[src/rtl/bus_initiator_pkg.sv]
// Shared constants for the cs_/as_/rdy_ peripheral bus initiator: default widths,
// state encodings and bus signal levels.
package bus_initiator_pkg;

    localparam int unsigned BUS_INIT_ADDR_W   = 2;
    localparam int unsigned BUS_INIT_DATA_W   = 32;
    localparam int unsigned BUS_INIT_TIMEOUT  = 16;
    localparam int unsigned BUS_INIT_TO_CNT_W = 5;

    localparam int unsigned BUS_INIT_STATE_W = 1;
    localparam logic [BUS_INIT_STATE_W-1:0] BUS_INIT_ST_IDLE   = 1'b0;
    localparam logic [BUS_INIT_STATE_W-1:0] BUS_INIT_ST_ACCESS = 1'b1;

    localparam logic READ     = 1'b1;
    localparam logic WRITE    = 1'b0;
    localparam logic ENABLE_  = 1'b0;
    localparam logic DISABLE_ = 1'b1;

endpackage

[src/rtl/bus_initiator.sv]
// Single-outstanding master for the cs_/as_/rdy_ peripheral bus (GPIO, UART, timer).
// Define BUS_INIT_TIMEOUT_EN to abort accesses whose responder never asserts rdy_.
module bus_initiator
    import bus_initiator_pkg::*;
#(
    parameter int unsigned ADDR_W   = BUS_INIT_ADDR_W,
    parameter int unsigned DATA_W   = BUS_INIT_DATA_W,
    parameter int unsigned TIMEOUT  = BUS_INIT_TIMEOUT,
    parameter int unsigned TO_CNT_W = BUS_INIT_TO_CNT_W
) (
    input  logic              clk,
    input  logic              reset,
    input  logic              req_valid,
    output logic              req_ready,
    input  logic              req_rw,
    input  logic [ADDR_W-1:0] req_addr,
    input  logic [DATA_W-1:0] req_wr_data,
    output logic              rsp_valid,
    output logic [DATA_W-1:0] rsp_rd_data,
    output logic              rsp_err,
    output logic              cs_,
    output logic              as_,
    output logic              rw,
    output logic [ADDR_W-1:0] addr,
    output logic [DATA_W-1:0] wr_data,
    input  logic [DATA_W-1:0] rd_data,
    input  logic              rdy_
);

    if (TIMEOUT < 2 || TIMEOUT > (2 ** TO_CNT_W) - 1) begin : g_bad_cfg
        $error("bus_initiator: TIMEOUT must be >= 2 and fit in TO_CNT_W bits");
    end

    logic [BUS_INIT_STATE_W-1:0] r_state;
    logic [BUS_INIT_STATE_W-1:0] w_nxt_state;
    logic                        r_req_ready;
    logic                        r_rsp_valid;
    logic                        w_nxt_rsp_valid;
    logic [DATA_W-1:0]           r_rsp_rd_data;
    logic [DATA_W-1:0]           w_nxt_rsp_rd_data;
    logic                        r_cs;
    logic                        w_nxt_cs;
    logic                        r_as;
    logic                        w_nxt_as;
    logic                        r_rw;
    logic                        w_nxt_rw;
    logic [ADDR_W-1:0]           r_addr;
    logic [ADDR_W-1:0]           w_nxt_addr;
    logic [DATA_W-1:0]           r_wr_data;
    logic [DATA_W-1:0]           w_nxt_wr_data;
`ifdef BUS_INIT_TIMEOUT_EN
    logic                        r_rsp_err;
    logic                        w_nxt_rsp_err;
    logic [TO_CNT_W-1:0]         r_cnt;
    logic [TO_CNT_W-1:0]         w_nxt_cnt;
`endif

    // Next-state and next-output decode; rdy_ and rd_data only matter in ACCESS.
    always_comb begin
        w_nxt_state       = r_state;
        w_nxt_rsp_valid   = 1'b0;
        w_nxt_rsp_rd_data = r_rsp_rd_data;
        w_nxt_cs          = r_cs;
        w_nxt_as          = r_as;
        w_nxt_rw          = r_rw;
        w_nxt_addr        = r_addr;
        w_nxt_wr_data     = r_wr_data;
`ifdef BUS_INIT_TIMEOUT_EN
        w_nxt_rsp_err     = r_rsp_err;
        w_nxt_cnt         = r_cnt;
`endif
        case (r_state)
            BUS_INIT_ST_IDLE: begin
                if (req_valid) begin
                    w_nxt_state   = BUS_INIT_ST_ACCESS;
                    w_nxt_cs      = ENABLE_;
                    w_nxt_as      = ENABLE_;
                    w_nxt_rw      = req_rw;
                    w_nxt_addr    = req_addr;
                    w_nxt_wr_data = req_wr_data;
`ifdef BUS_INIT_TIMEOUT_EN
                    w_nxt_cnt     = '0;
`endif
                end
            end
            BUS_INIT_ST_ACCESS: begin
                if (rdy_ == ENABLE_) begin
                    w_nxt_state       = BUS_INIT_ST_IDLE;
                    w_nxt_rsp_valid   = 1'b1;
                    w_nxt_rsp_rd_data = (r_rw == READ) ? rd_data : '0;
                    w_nxt_cs          = DISABLE_;
                    w_nxt_as          = DISABLE_;
`ifdef BUS_INIT_TIMEOUT_EN
                    w_nxt_rsp_err     = 1'b0;
                end else if (r_cnt == TO_CNT_W'(TIMEOUT - 1)) begin
                    // This idle cycle is the TIMEOUT-th: abort with an error response.
                    w_nxt_state       = BUS_INIT_ST_IDLE;
                    w_nxt_rsp_valid   = 1'b1;
                    w_nxt_rsp_rd_data = '0;
                    w_nxt_rsp_err     = 1'b1;
                    w_nxt_cs          = DISABLE_;
                    w_nxt_as          = DISABLE_;
                    w_nxt_cnt         = r_cnt + TO_CNT_W'(1);
                end else begin
                    w_nxt_cnt         = r_cnt + TO_CNT_W'(1);
`endif
                end
            end
            default: begin
                w_nxt_state = BUS_INIT_ST_IDLE;
                w_nxt_cs    = DISABLE_;
                w_nxt_as    = DISABLE_;
            end
        endcase
    end

    // Async reset releases the bus immediately, even mid-access.
    always_ff @(posedge clk or posedge reset) begin
        if (reset) begin
            r_state       <= BUS_INIT_ST_IDLE;
            r_req_ready   <= 1'b1;
            r_rsp_valid   <= 1'b0;
            r_rsp_rd_data <= '0;
            r_cs          <= DISABLE_;
            r_as          <= DISABLE_;
            r_rw          <= READ;
            r_addr        <= '0;
            r_wr_data     <= '0;
`ifdef BUS_INIT_TIMEOUT_EN
            r_rsp_err     <= 1'b0;
            r_cnt         <= '0;
`endif
        end else begin
            r_state       <= w_nxt_state;
            r_req_ready   <= (w_nxt_state == BUS_INIT_ST_IDLE);
            r_rsp_valid   <= w_nxt_rsp_valid;
            r_rsp_rd_data <= w_nxt_rsp_rd_data;
            r_cs          <= w_nxt_cs;
            r_as          <= w_nxt_as;
            r_rw          <= w_nxt_rw;
            r_addr        <= w_nxt_addr;
            r_wr_data     <= w_nxt_wr_data;
`ifdef BUS_INIT_TIMEOUT_EN
            r_rsp_err     <= w_nxt_rsp_err;
            r_cnt         <= w_nxt_cnt;
`endif
        end
    end

    assign req_ready   = r_req_ready;
    assign rsp_valid   = r_rsp_valid;
    assign rsp_rd_data = r_rsp_rd_data;
    assign cs_         = r_cs;
    assign as_         = r_as;
    assign rw          = r_rw;
    assign addr        = r_addr;
    assign wr_data     = r_wr_data;
`ifdef BUS_INIT_TIMEOUT_EN
    assign rsp_err     = r_rsp_err;
`else
    assign rsp_err     = 1'b0;
`endif

endmodule

[config.mk]
export PLATFORM = ihp-sg13g2
export DESIGN_NAME = bus_initiator
export DESIGN_NICKNAME = d
export VERILOG_FILES = /design/src/rtl/bus_initiator_pkg.sv /design/src/rtl/bus_initiator.sv
export SDC_FILE = /design/constraint.sdc
export NUM_CORES = 1
export LEC_CHECK = 0
export BUFFER_PORTS_ARGS = -buffer_cell sg13g2_buf_2
export CAP_MARGIN = 40
export CORE_ASPECT_RATIO = 0.75
export CORE_MARGIN = 24
export CORE_UTILIZATION = 48
export DETAILED_ROUTE_END_ITERATION = 10
export PLACE_DENSITY = 0.78
export SETUP_SLACK_MARGIN = 0.02
export SLEW_MARGIN = 10
export SYNTH_ARGS = -nofsm -noshare
export SYNTH_HDL_FRONTEND = slang
export SYNTH_SLANG_ARGS = --single-unit
[constraint.sdc]
create_clock -name clk -period 2 [get_ports clk]
set_input_delay 0.2 -clock clk [delete_from_list [all_inputs] [get_ports clk]]
set_output_delay 0.2 -clock clk [all_outputs]
set_load 0.05 [all_outputs]
# After elaboration in Yosys (flattened, before gate mapping)
# Index checks and enable logic that the tools add are counted.
# word_totals
regBits	71
inputBits	71
output_inout_bits	72
wordCells	25
# classes
n_eq_ne	2
mux	9
bitwise	3
reduce_logical	3
# op_table
operator	count
32-bit two-way mux	1
1-bit two-way mux	6
2-bit AND reduction	3
2-bit != test, second input constant	2
1-bit one-hot mux with 2 select lines	2
1-bit inverter	3

# Longest topological paths before layout
# Gate-level depths: netlist of run 1.
# depth
word_depth	3
depth_mapped	4
depth_no_buf	2

# Worst setup path before layout of run 1
# Ideal clock, no wire load.
# synth_path
kind	register to output
from	register, netlist name as_
to	output port cs_
t_arrival_ns	0.592
required_ns	1.800
setup_slack_ns	1.208
path_stages_with_launch	3
path_cell_list	dfrbpq_1 -> inv_1 -> buf_1
# synth_lines
element	line_no	text
to (decl)	bus_initiator.sv:21	output logic cs_,

# Final worst setup path of run 1
# layout_path
from	register r_rw (netlist: rw)
to	output port rw
# layout_lines
element	line_no	text
from (decl)	bus_initiator.sv:45	logic r_rw;
from (signal assigned)	bus_initiator.sv:140	r_rw <= w_nxt_rw;
to (decl)	bus_initiator.sv:23	output logic rw,
# No word-level cell between the ends.

==> results of run 1 <==
synthesized netlist by cell type:
library cell | n | share of area
sg13g2_a21o_1 | 1 | 0.0023
sg13g2_buf_1 | 5 | 0.0066
sg13g2_buf_16 | 6 | 0.050
sg13g2_buf_8 | 3 | 0.013
sg13g2_dfrbpq_1 | 71 | 0.64
sg13g2_inv_1 | 5 | 0.0050
sg13g2_mux2_1 | 64 | 0.21
sg13g2_mux2_2 | 3 | 0.011
sg13g2_nand2_1 | 1 | 0.0013
sg13g2_nor2_1 | 1 | 0.0013
sg13g2_nor2b_1 | 32 | 0.053
sg13g2_nor2b_2 | 2 | 0.0046
sg13g2_o21ai_1 | 1 | 0.0017
sg13g2_tielo | 1 | 0.0013
power by group through the flow:
stage / Combinational [mW] / Clock (mW) / Sequential [mW]
3_5_place_dp: 1.31 / 0 / 2.50
2_1_floorplan: 0.402 / 0 / 3.04
6_report: 1.30 / 0.998 / 2.49
5_1_grt: 1.37 / 1.08 / 2.52
3_3_place_gp: 1.30 / 0 / 2.51
4_1_cts: 1.32 / 1.01 / 2.49
registers in the layout, summed over array words and instances, names as in the netlist:
signal	cells
rsp_rd_data	32
wr_data	32
rsp_valid	1
addr	2
as_	1
r_state	1
rw	1
req_ready	1
cell families after synthesis:
family	synth area share
flip-flops	0.6365
multiplexers	0.2234
AND/OR/NAND/NOR	0.06042
buffers and inverters	0.07437
AO/OA/AOI/OAI	0.003984
other	0.001328
worst register-to-register path, stage by stage, from the launching register on:
cell and delay, ns:
sg13g2_dfrbpq_1 0.24, sg13g2_buf_1 0.19, sg13g2_buf_1 0.17, sg13g2_buf_1 0.18
sg13g2_nor2b_1 0.08, sg13g2_mux2_1 0.12
cell type report:
| type | instances | area (sq um) |
|---|---|---|
| tie cells | 1 | 7.258 |
| clock inverters | 9 | 48.99 |
| clock buffers | 17 | 391.9 |
| repair buffers | 170 | 1490 |
| inverters | 5 | 27.22 |
| fillers | 494 | 3667 |
| multi-input cells | 105 | 1573 |
| flip-flops and latches | 71 | 3478 |
worst max-delay path by stage:
stage / end / from
after detailed placement: wr_data[4] / req_valid
after floorplan: addr[0] / reset
after global placement: wr_data[23] / req_valid
after global routing: rw / rw
final: rw / rw
after CTS: rw / rw
metrics by stage:
stage | cells | hold WS (ns) | cell area [sq um] | utilization | total power, mW
2_1_floorplan | 196 | 0.2747 | 5465 | - | 3.445
3_3_place_gp | 352 | 0.3020 | 6575 | 0.6155 | 3.804
3_5_place_dp | 352 | 0.2993 | 6575 | 0.6155 | 3.818
4_1_cts | 378 | 0.03522 | 7016 | 0.6568 | 4.823
5_1_grt | 378 | 0.02757 | 7016 | 0.6568 | 4.967
6_report | 378 | 0.04518 | 7016 | 0.6568 | 4.787
per-layer routing:
layer	vias to the layer above	wire length, microns
Metal2	934	5511
Metal5	-	0
Metal3	4	6204
Metal1	1069	-
Metal4	0	6
==> metrics.txt, run 1 <==
Core Footprint 10,680 sq um; category of cells accounting for the largest share of critical-path delay buffers and inverters; internal power 3.442 mW; mean number of vias per cell 5.310; share of power burned in registers 0.520; GRT Max-Usage Layer Metal2; cell area after synthesis 5465 sq um; period utilization 0.5765; fraction of final layout cells sized beyond drive strength 1 0.4312; grt Metal4 use 0; Unique masters post-synth 14; capturing point of the worst reg2reg path rsp_rd_data[16]; I/O pin cnt 143; CTS root buf sg13g2_buf_4; Routed WL 11.72 mm; residual DRC count 0; Setup Fix Bufs, Post-CTS 0; power density over cell area 682.2 nW/um^2; weighted congestion reported at the end of routability-driven placement 0.5572; worst hold path startpoint rdy_; number of H-tree levels 4; worst setup path category reg -> out; maximum number of buffers from clock root to sink 2; source-to-sink clock delay at the later pin of the worst-skew pair 0.33 ns; proportion of synthesized chip area in sequential cells 0.6365; starting density of the core 0.5115; global routing Metal2 resource utilization 0.1400; failing checks fanout limit; worst hold endpoint as_; GR Metal3 Demand/Resource 0.1252; first-pass iteration count of the detailed router 4; total of cells resized after clock tree synthesis 0; CTS sink count 71; Die Height 140.4 microns; count of cells along the worst register-to-register path 5; count of routing violations after the opening detailed-route iteration 128; Post-Place Worst Slack 0.8616 ns; Worst setup SP type register; via count 2,007; number of max-fanout violations in the final report 1; switching power of the nets 1.344 mW; final setup margin 0.8470 ns; share of total power in the clock network 0.209; clock skew 0.002818 ns; Final Max Tran Viols 0; data required time at the worst endpoint 1.80 ns; Post-DP HPWL 9.634 mm; Crit path buffers/inverters 3; share of total power consumed by net switching 0.2809; # nets final 442; static leakage power 284.5 nW; max cap viols 0; vias in the first global route 2,350; result of the run finished with violations; TritonCTS clock tree built; Crit path depth 3; hold-critical path depth 3; Worst Tran Pin Value 0.2363 ns; width of the chip 171.2 microns; number of buffers created by CTS 17; register clock-pin slew on the reported worst setup and hold paths 0.03 ns; # setup viols final 0; average instance area after synthesis 27.88 sq um; achievable clock frequency 867.3 MHz; sort of element at the end of the critical path output port; number of nets with antenna violations after routing 0; arrival time at the worst endpoint 0.95 ns; Fin. Hold Viols 0; class of the tightest hold or removal check in -> reg; wire length of the first global-routing pass 17.04 mm; register bit count reported by yosys 71; FF-to-FF setup slack 0.91 ns; worst-case vdd ir drop 5901 uV; Ys Warns 1; count of input and output buffers 141; fin crit period 1.153 ns; Post-Synthesis Net Count 267; largest fanout on the critical path 7; synthesized netlist cell count 196; maximum number of pins on one net before global-route repair 17; slowest CP cell sg13g2_dfrbpq_1; WL per Instance 31.01 microns; Slowest Stage Delay on Critical Path 0.24 ns; diodes inserted 0; commonest cells after routing, fill and taps aside sg13g2_buf_2, sg13g2_dfrbpq_1, sg13g2_mux2_1, sg13g2_nor2b_1, sg13g2_buf_1; Overall Global Routing Usage 0.06607; setup_tns 0 ns; TAP cells 0; RSZ-0062 raised after global routing no; relative contribution of combinational cells to total power 0.272; initial antenna violation count 0; Remaining Overflow, GRT 0; Core Rows 23; launch point of the worst reg-to-reg path rw; Critical Path, Cell by Cell buf_1 -> inv_1 -> buf_2; most common cell after layout, fill and taps aside sg13g2_buf_2; synthesis-to-finish area growth 28.39%; headroom to the max-slew limit 0.9058; Hold-fix buffers, CTS 0; total die area 24,040 sq um
Power figures use the tool's default switching activity.
==> run 2, diff against run 1 <==
==> constraint.sdc (replaced) <==
create_clock -name clk -period 1.2 [get_ports clk]
set_input_delay 0.12 -clock clk [delete_from_list [all_inputs] [get_ports clk]]
set_output_delay 0.12 -clock clk [all_outputs]
set_load 0.05 [all_outputs]
==> metrics.txt, run 2 (synthesized netlist as in run 1, its figures left out) <==
result of the run finished with violations; failing checks fanout limit; achievable clock frequency 942.0 MHz; total die area 24,040 sq um (unchanged); number of buffers created by CTS 17 (unchanged); via count 2,091 (+4.2%); Slowest Stage Delay on Critical Path 0.27 ns (+0.03 ns); setup_tns 0 ns (unchanged); sort of element at the end of the critical path output port; Critical Path, Cell by Cell buf_1 -> inv_1 -> buf_2; # setup viols final 0 (unchanged); width of the chip 171.2 microns (unchanged); most common cell after layout, fill and taps aside sg13g2_buf_2; mean number of vias per cell 5.063 (-4.6%); Die Height 140.4 microns (unchanged); slowest CP cell sg13g2_dfrbpq_1; static leakage power 259.1 nW (-9.0%); I/O pin cnt 143 (unchanged); largest fanout on the critical path 8 (+1); Overall Global Routing Usage 0.07252 (+0.006455); Routed WL 12.87 mm (+9.8%); residual DRC count 0 (unchanged); Post-DP HPWL 9.635 mm (about the same); register clock-pin slew on the reported worst setup and hold paths 0.03 ns (about the same); class of the tightest hold or removal check in -> async; first-pass iteration count of the detailed router 4 (unchanged); count of routing violations after the opening detailed-route iteration 136 (+6.3%); TAP cells 0 (unchanged); headroom to the max-slew limit 0.8993 (-0.006427); number of max-fanout violations in the final report 1 (unchanged); Remaining Overflow, GRT 0 (unchanged); max cap viols 0 (unchanged); CTS sink count 71 (unchanged); fin crit period 1.062 ns; WL per Instance 31.17 microns (+0.51%); commonest cells after routing, fill and taps aside sg13g2_buf_2, sg13g2_dfrbpq_1, sg13g2_mux2_1, sg13g2_dlygate4sd3_1, sg13g2_nor2b_1; count of input and output buffers 141 (unchanged); Worst Tran Pin Value 0.2524 ns (+0.01612 ns); weighted congestion reported at the end of routability-driven placement 0.5530 (-0.75%); starting density of the core 0.5115 (unchanged); maximum number of buffers from clock root to sink 2 (unchanged); worst-case vdd ir drop 12,270 uV (+110%); TritonCTS clock tree built; Core Footprint 10,680 sq um (unchanged); Final Core Density 0.7157 (+0.05893); arrival time at the worst endpoint 0.94 ns (about the same); # nets final 477 (+7.9%); number of H-tree levels 4 (unchanged); initial antenna violation count 0 (unchanged); wire length of the first global-routing pass 18.83 mm (+11%); Fin. Hold Viols 0 (unchanged); maximum number of pins on one net before global-route repair 17 (unchanged); period utilization 0.8846; number of nets with antenna violations after routing 0 (unchanged); source-to-sink clock delay at the later pin of the worst-skew pair 0.32 ns (about the same); clock skew 0.001902 ns (-0.0009160 ns); total of cells resized after clock tree synthesis 0 (unchanged); vias in the first global route 2,454 (+4.4%); worst setup path category reg -> out; diodes inserted 0 (unchanged); power density over cell area 1053 nW/um^2 (+54%); RSZ-0062 raised after global routing no; Worst setup SP type register; synthesis-to-finish area growth 39.91%; Core Rows 23 (unchanged); Final Max Tran Viols 0 (unchanged); fraction of final layout cells sized beyond drive strength 1 0.4092 (-0.02202); data required time at the worst endpoint 1.08 ns (-0.72 ns); CTS root buf sg13g2_buf_4
run 2: worst max-delay path, delay by kind of cell, from the launching register on:
kind | cells | cell delay [ns]
flops | 1 | 0.27
buf+inv | 3 | 0.36
run 2: final cells by class:
cell class	count	area, sq um
Clock inverter	9	48.99
Inverter	5	29.03
Sequential cell	71	3478
Clock buffer	17	391.9
Timing Repair Buffer	205	2117
Fill cell	462	3037
Multi-Input combinational cell	105	1573
Tie cell	1	7.258
run 2: worst paths after layout:
| check | from | end | slack [ns] | cells past startpoint |
|---|---|---|---|---|
| max in group asynchronous | reset | wr_data[22] | 0.77 | 4 |
| worst max register to register | r_state | rsp_rd_data[9] | 0.23 | 3 |
| min in group clk | rd_data[23] | rsp_rd_data[23] | 0.06 | 3 |
| worst max-delay path | rw | rw | 0.14 | 3 |
| worst min register to register | rsp_rd_data[13] | rsp_rd_data[13] | 0.32 | 1 |
| worst min-delay path | reset | rsp_rd_data[16] | 0.06 | 2 |
run 2: layer usage:
layer,track usage,part of all wire,up-vias,routed length (microns)
Metal1,-,-,1141,-
Metal2,0.1696,0.53,923,6826
Metal3,0.1249,0.46,27,5874
Metal4,0,0.013,0,173
Metal5,0,0,-,0
run 2: timing repair:
item	4_1_cts	5_1_grt
setup buffers	0	0
hold endpoints to repair	36	0
hold buffers	37	0
run 2: through the flow:
stage | power, mW | hold slack [ns] | setup slack, ns | area, sq um | cells
after floorplan | 5.735 | 0.2156 | 0.2560 | 5467 | 196
after global placement | 6.338 | 0.2921 | 0.2454 | 6601 | 350
after detailed placement | 6.369 | 0.2977 | 0.2243 | 6601 | 350
after CTS | 8.119 | 0.04248 | 0.1106 | 7646 | 413
after global routing | 8.369 | 0.03316 | 0.05032 | 7646 | 413
final | 8.052 | 0.05549 | 0.1384 | 7646 | 413
run 2: power breakdown:
group          internal [mW]  switching (mW)
logic                  0.834            1.41
clock network           1.02           0.628
registers               3.95           0.203
total                   5.81            2.24
==> run 3, diff against run 2 <==
--- a/config.mk
+++ b/config.mk
@@ -7,9 +7,11 @@
 export LEC_CHECK = 0
 export BUFFER_PORTS_ARGS = -buffer_cell sg13g2_buf_2
 export CAP_MARGIN = 40
+export CELL_PAD_IN_SITES_DETAIL_PLACEMENT = 0
+export CELL_PAD_IN_SITES_GLOBAL_PLACEMENT = 1
 export CORE_ASPECT_RATIO = 0.75
 export CORE_MARGIN = 24
-export CORE_UTILIZATION = 48
+export CORE_UTILIZATION = 39
 export DETAILED_ROUTE_END_ITERATION = 10
 export PLACE_DENSITY = 0.78
 export SETUP_SLACK_MARGIN = 0.02
==> metrics.txt, run 3 (synthesized netlist as in run 1, its figures left out) <==
Die Height 150.5 microns (+7.2%); vias in the first global route 2,521 (+2.7%); # setup viols final 0 (unchanged); diodes inserted 0 (unchanged); number of nets with antenna violations after routing 0 (unchanged); initial antenna violation count 0 (unchanged); CTS root buf sg13g2_buf_4; Routed WL 12.61 mm (-2.1%); class of the tightest hold or removal check in -> reg; static leakage power 420.2 nW (+62%); via count 2,113 (+1.1%); WL per Instance 29.88 microns (-4.1%); TAP cells 0 (unchanged); switching power of the nets 2.246 mW (+0.27%); Post-DP HPWL 9.849 mm (+2.2%); TritonCTS clock tree built; source-to-sink clock delay at the later pin of the worst-skew pair 0.33 ns (about the same); maximum number of buffers from clock root to sink 2 (unchanged); relative contribution of combinational cells to total power 0.278 (about the same); number of H-tree levels 4 (unchanged); Crit path buffers/inverters 3 (unchanged); Worst Tran Pin Value 0.2277 ns (-0.02466 ns); share of total power in the clock network 0.206 (about the same); starting density of the core 0.4079 (-0.1036); maximum number of pins on one net before global-route repair 17 (unchanged); count of input and output buffers 141 (unchanged); first-pass iteration count of the detailed router 4 (unchanged); worst-case vdd ir drop 6917 uV (-44%); Remaining Overflow, GRT 0 (unchanged); failing checks fanout limit; data required time at the worst endpoint 1.08 ns (about the same); total of cells resized after clock tree synthesis 0 (unchanged); commonest cells after routing, fill and taps aside sg13g2_buf_2, sg13g2_dfrbpq_1, sg13g2_mux2_1, sg13g2_dlygate4sd3_1, sg13g2_nor2b_1; Critical Path, Cell by Cell buf_1 -> inv_1 -> buf_2; weighted congestion reported at the end of routability-driven placement 0.5926 (+7.2%); setup_tns 0 ns (unchanged); worst setup path category reg -> out; share of total power consumed by net switching 0.2784 (about the same); RSZ-0062 raised after global routing no; fraction of final layout cells sized beyond drive strength 1 0.4171 (+0.007861); slowest CP cell sg13g2_dfrbpq_1; sort of element at the end of the critical path output port; Final Max Tran Viols 0 (unchanged); Slowest Stage Delay on Critical Path 0.27 ns (about the same); Min Hold Slack 0.04828 ns (-0.007208 ns); total die area 27,800 sq um (+16%); number of buffers created by CTS 17 (unchanged); wire length of the first global-routing pass 18.79 mm (-0.19%); arrival time at the worst endpoint 0.93 ns (about the same); result of the run finished with violations; Overall Global Routing Usage 0.06390 (-0.008618); max cap viols 0 (unchanged); mean number of vias per cell 5.007 (-1.1%); category of cells accounting for the largest share of critical-path delay buffers and inverters; period utilization 0.8749 (-0.009778); achievable clock frequency 952.5 MHz (+1.1%); largest fanout on the critical path 8 (unchanged); I/O pin cnt 143 (unchanged); synthesis-to-finish area growth 41.27%; Core Rows 26 (+13%); residual DRC count 0 (unchanged); power density over cell area 1045 nW/um^2 (-0.78%); count of routing violations after the opening detailed-route iteration 73 (-46%); Core Footprint 13,400 sq um (+25%); number of max-fanout violations in the final report 1 (unchanged); register clock-pin slew on the reported worst setup and hold paths 0.03 ns (about the same); clock skew 0.002701 ns (+0.0007992 ns); Worst setup SP type register; internal power 5.821 mW (+0.15%); Fin. Hold Viols 0 (unchanged); width of the chip 184.7 microns (+7.9%); # nets final 486 (+1.9%); share of power burned in registers 0.516 (about the same); most common cell after layout, fill and taps aside sg13g2_buf_2; CTS sink count 71 (unchanged); fin crit period 1.050 ns (-0.01173 ns); headroom to the max-slew limit 0.9092 (+0.009836)
==> run 3: cell types whose count changed in the layout (fill, tap and decap cells not counted), sizes merged <==
cell	change
buf	+9
==> run 3: worst paths after layout <==
check	startpoint	to	slack, ns	cells after the start
min in group asynchronous	reset	wr_data[25]	0.06	2
max in group asynchronous	reset	rsp_rd_data[17]	0.75	4
max reg2reg	r_state	rsp_rd_data[30]	0.21	4
min reg2reg	wr_data[25]	wr_data[25]	0.31	1
max	rw	rw	0.15	3
min	rd_data[23]	rsp_rd_data[23]	0.05	3
==> run 3: cell type report <==
cell class	count	area, sq um
clock buffers	17	391.9
clock inverters	9	48.99
fillers	695	5677
inverters	5	29.03
multi-input cells	105	1573
flip-flops and latches	71	3478
tie cells	1	7.258
repair buffers	214	2192
==> run 3: power by group through the flow <==
stage | registers [mW] | clock network, mW | logic (mW)
after floorplan | 5.07 | 0 | 0.670
after global placement | 4.19 | 0 | 2.17
after detailed placement | 4.19 | 0 | 2.19
after CTS | 4.17 | 1.70 | 2.27
after global routing | 4.22 | 1.82 | 2.38
final | 4.16 | 1.66 | 2.25
==> run 3: metal layers <==
| layer | global-route usage | up-vias | part of all wire | routed length [microns] |
|---|---|---|---|---|
| Metal5 | 0 | - | 0.0010 | 13 |
| Metal4 | 0 | 2 | 0.0031 | 39 |
| Metal3 | 0.1152 | 12 | 0.50 | 6315 |
| Metal2 | 0.1434 | 940 | 0.49 | 6240 |
| Metal1 | - | 1159 | - | - |
==> run 3: repair_timing <==
item / CTS / global route
endpoints found under the hold margin: 36 / 0
setup buffers: 0 / 0
endpoints found under the setup margin: 0 / 0
hold buffers: 37 / 0
==> run 3: worst reg2reg max path, stage delays in order, from the launching register on <==
cell and delay (ns):
sg13g2_dfrbpq_1 0.21, sg13g2_nor2b_2 0.18, sg13g2_buf_4 0.15, sg13g2_buf_2 0.15, sg13g2_mux2_1 0.18
==> run 3: stage by stage <==
step / worst slack (ns) / instance area (sq um) / utilization / cells / power (mW)
2_1_floorplan: 0.2560 / 5467 / - / 196 / 5.735
3_3_place_gp: 0.2332 / 6675 / 0.4982 / 359 / 6.361
3_5_place_dp: 0.2042 / 6675 / 0.4982 / 359 / 6.379
4_1_cts: 0.1143 / 7720 / 0.5762 / 422 / 8.137
5_1_grt: 0.02857 / 7720 / 0.5762 / 422 / 8.421
6_report: 0.1502 / 7720 / 0.5762 / 422 / 8.067
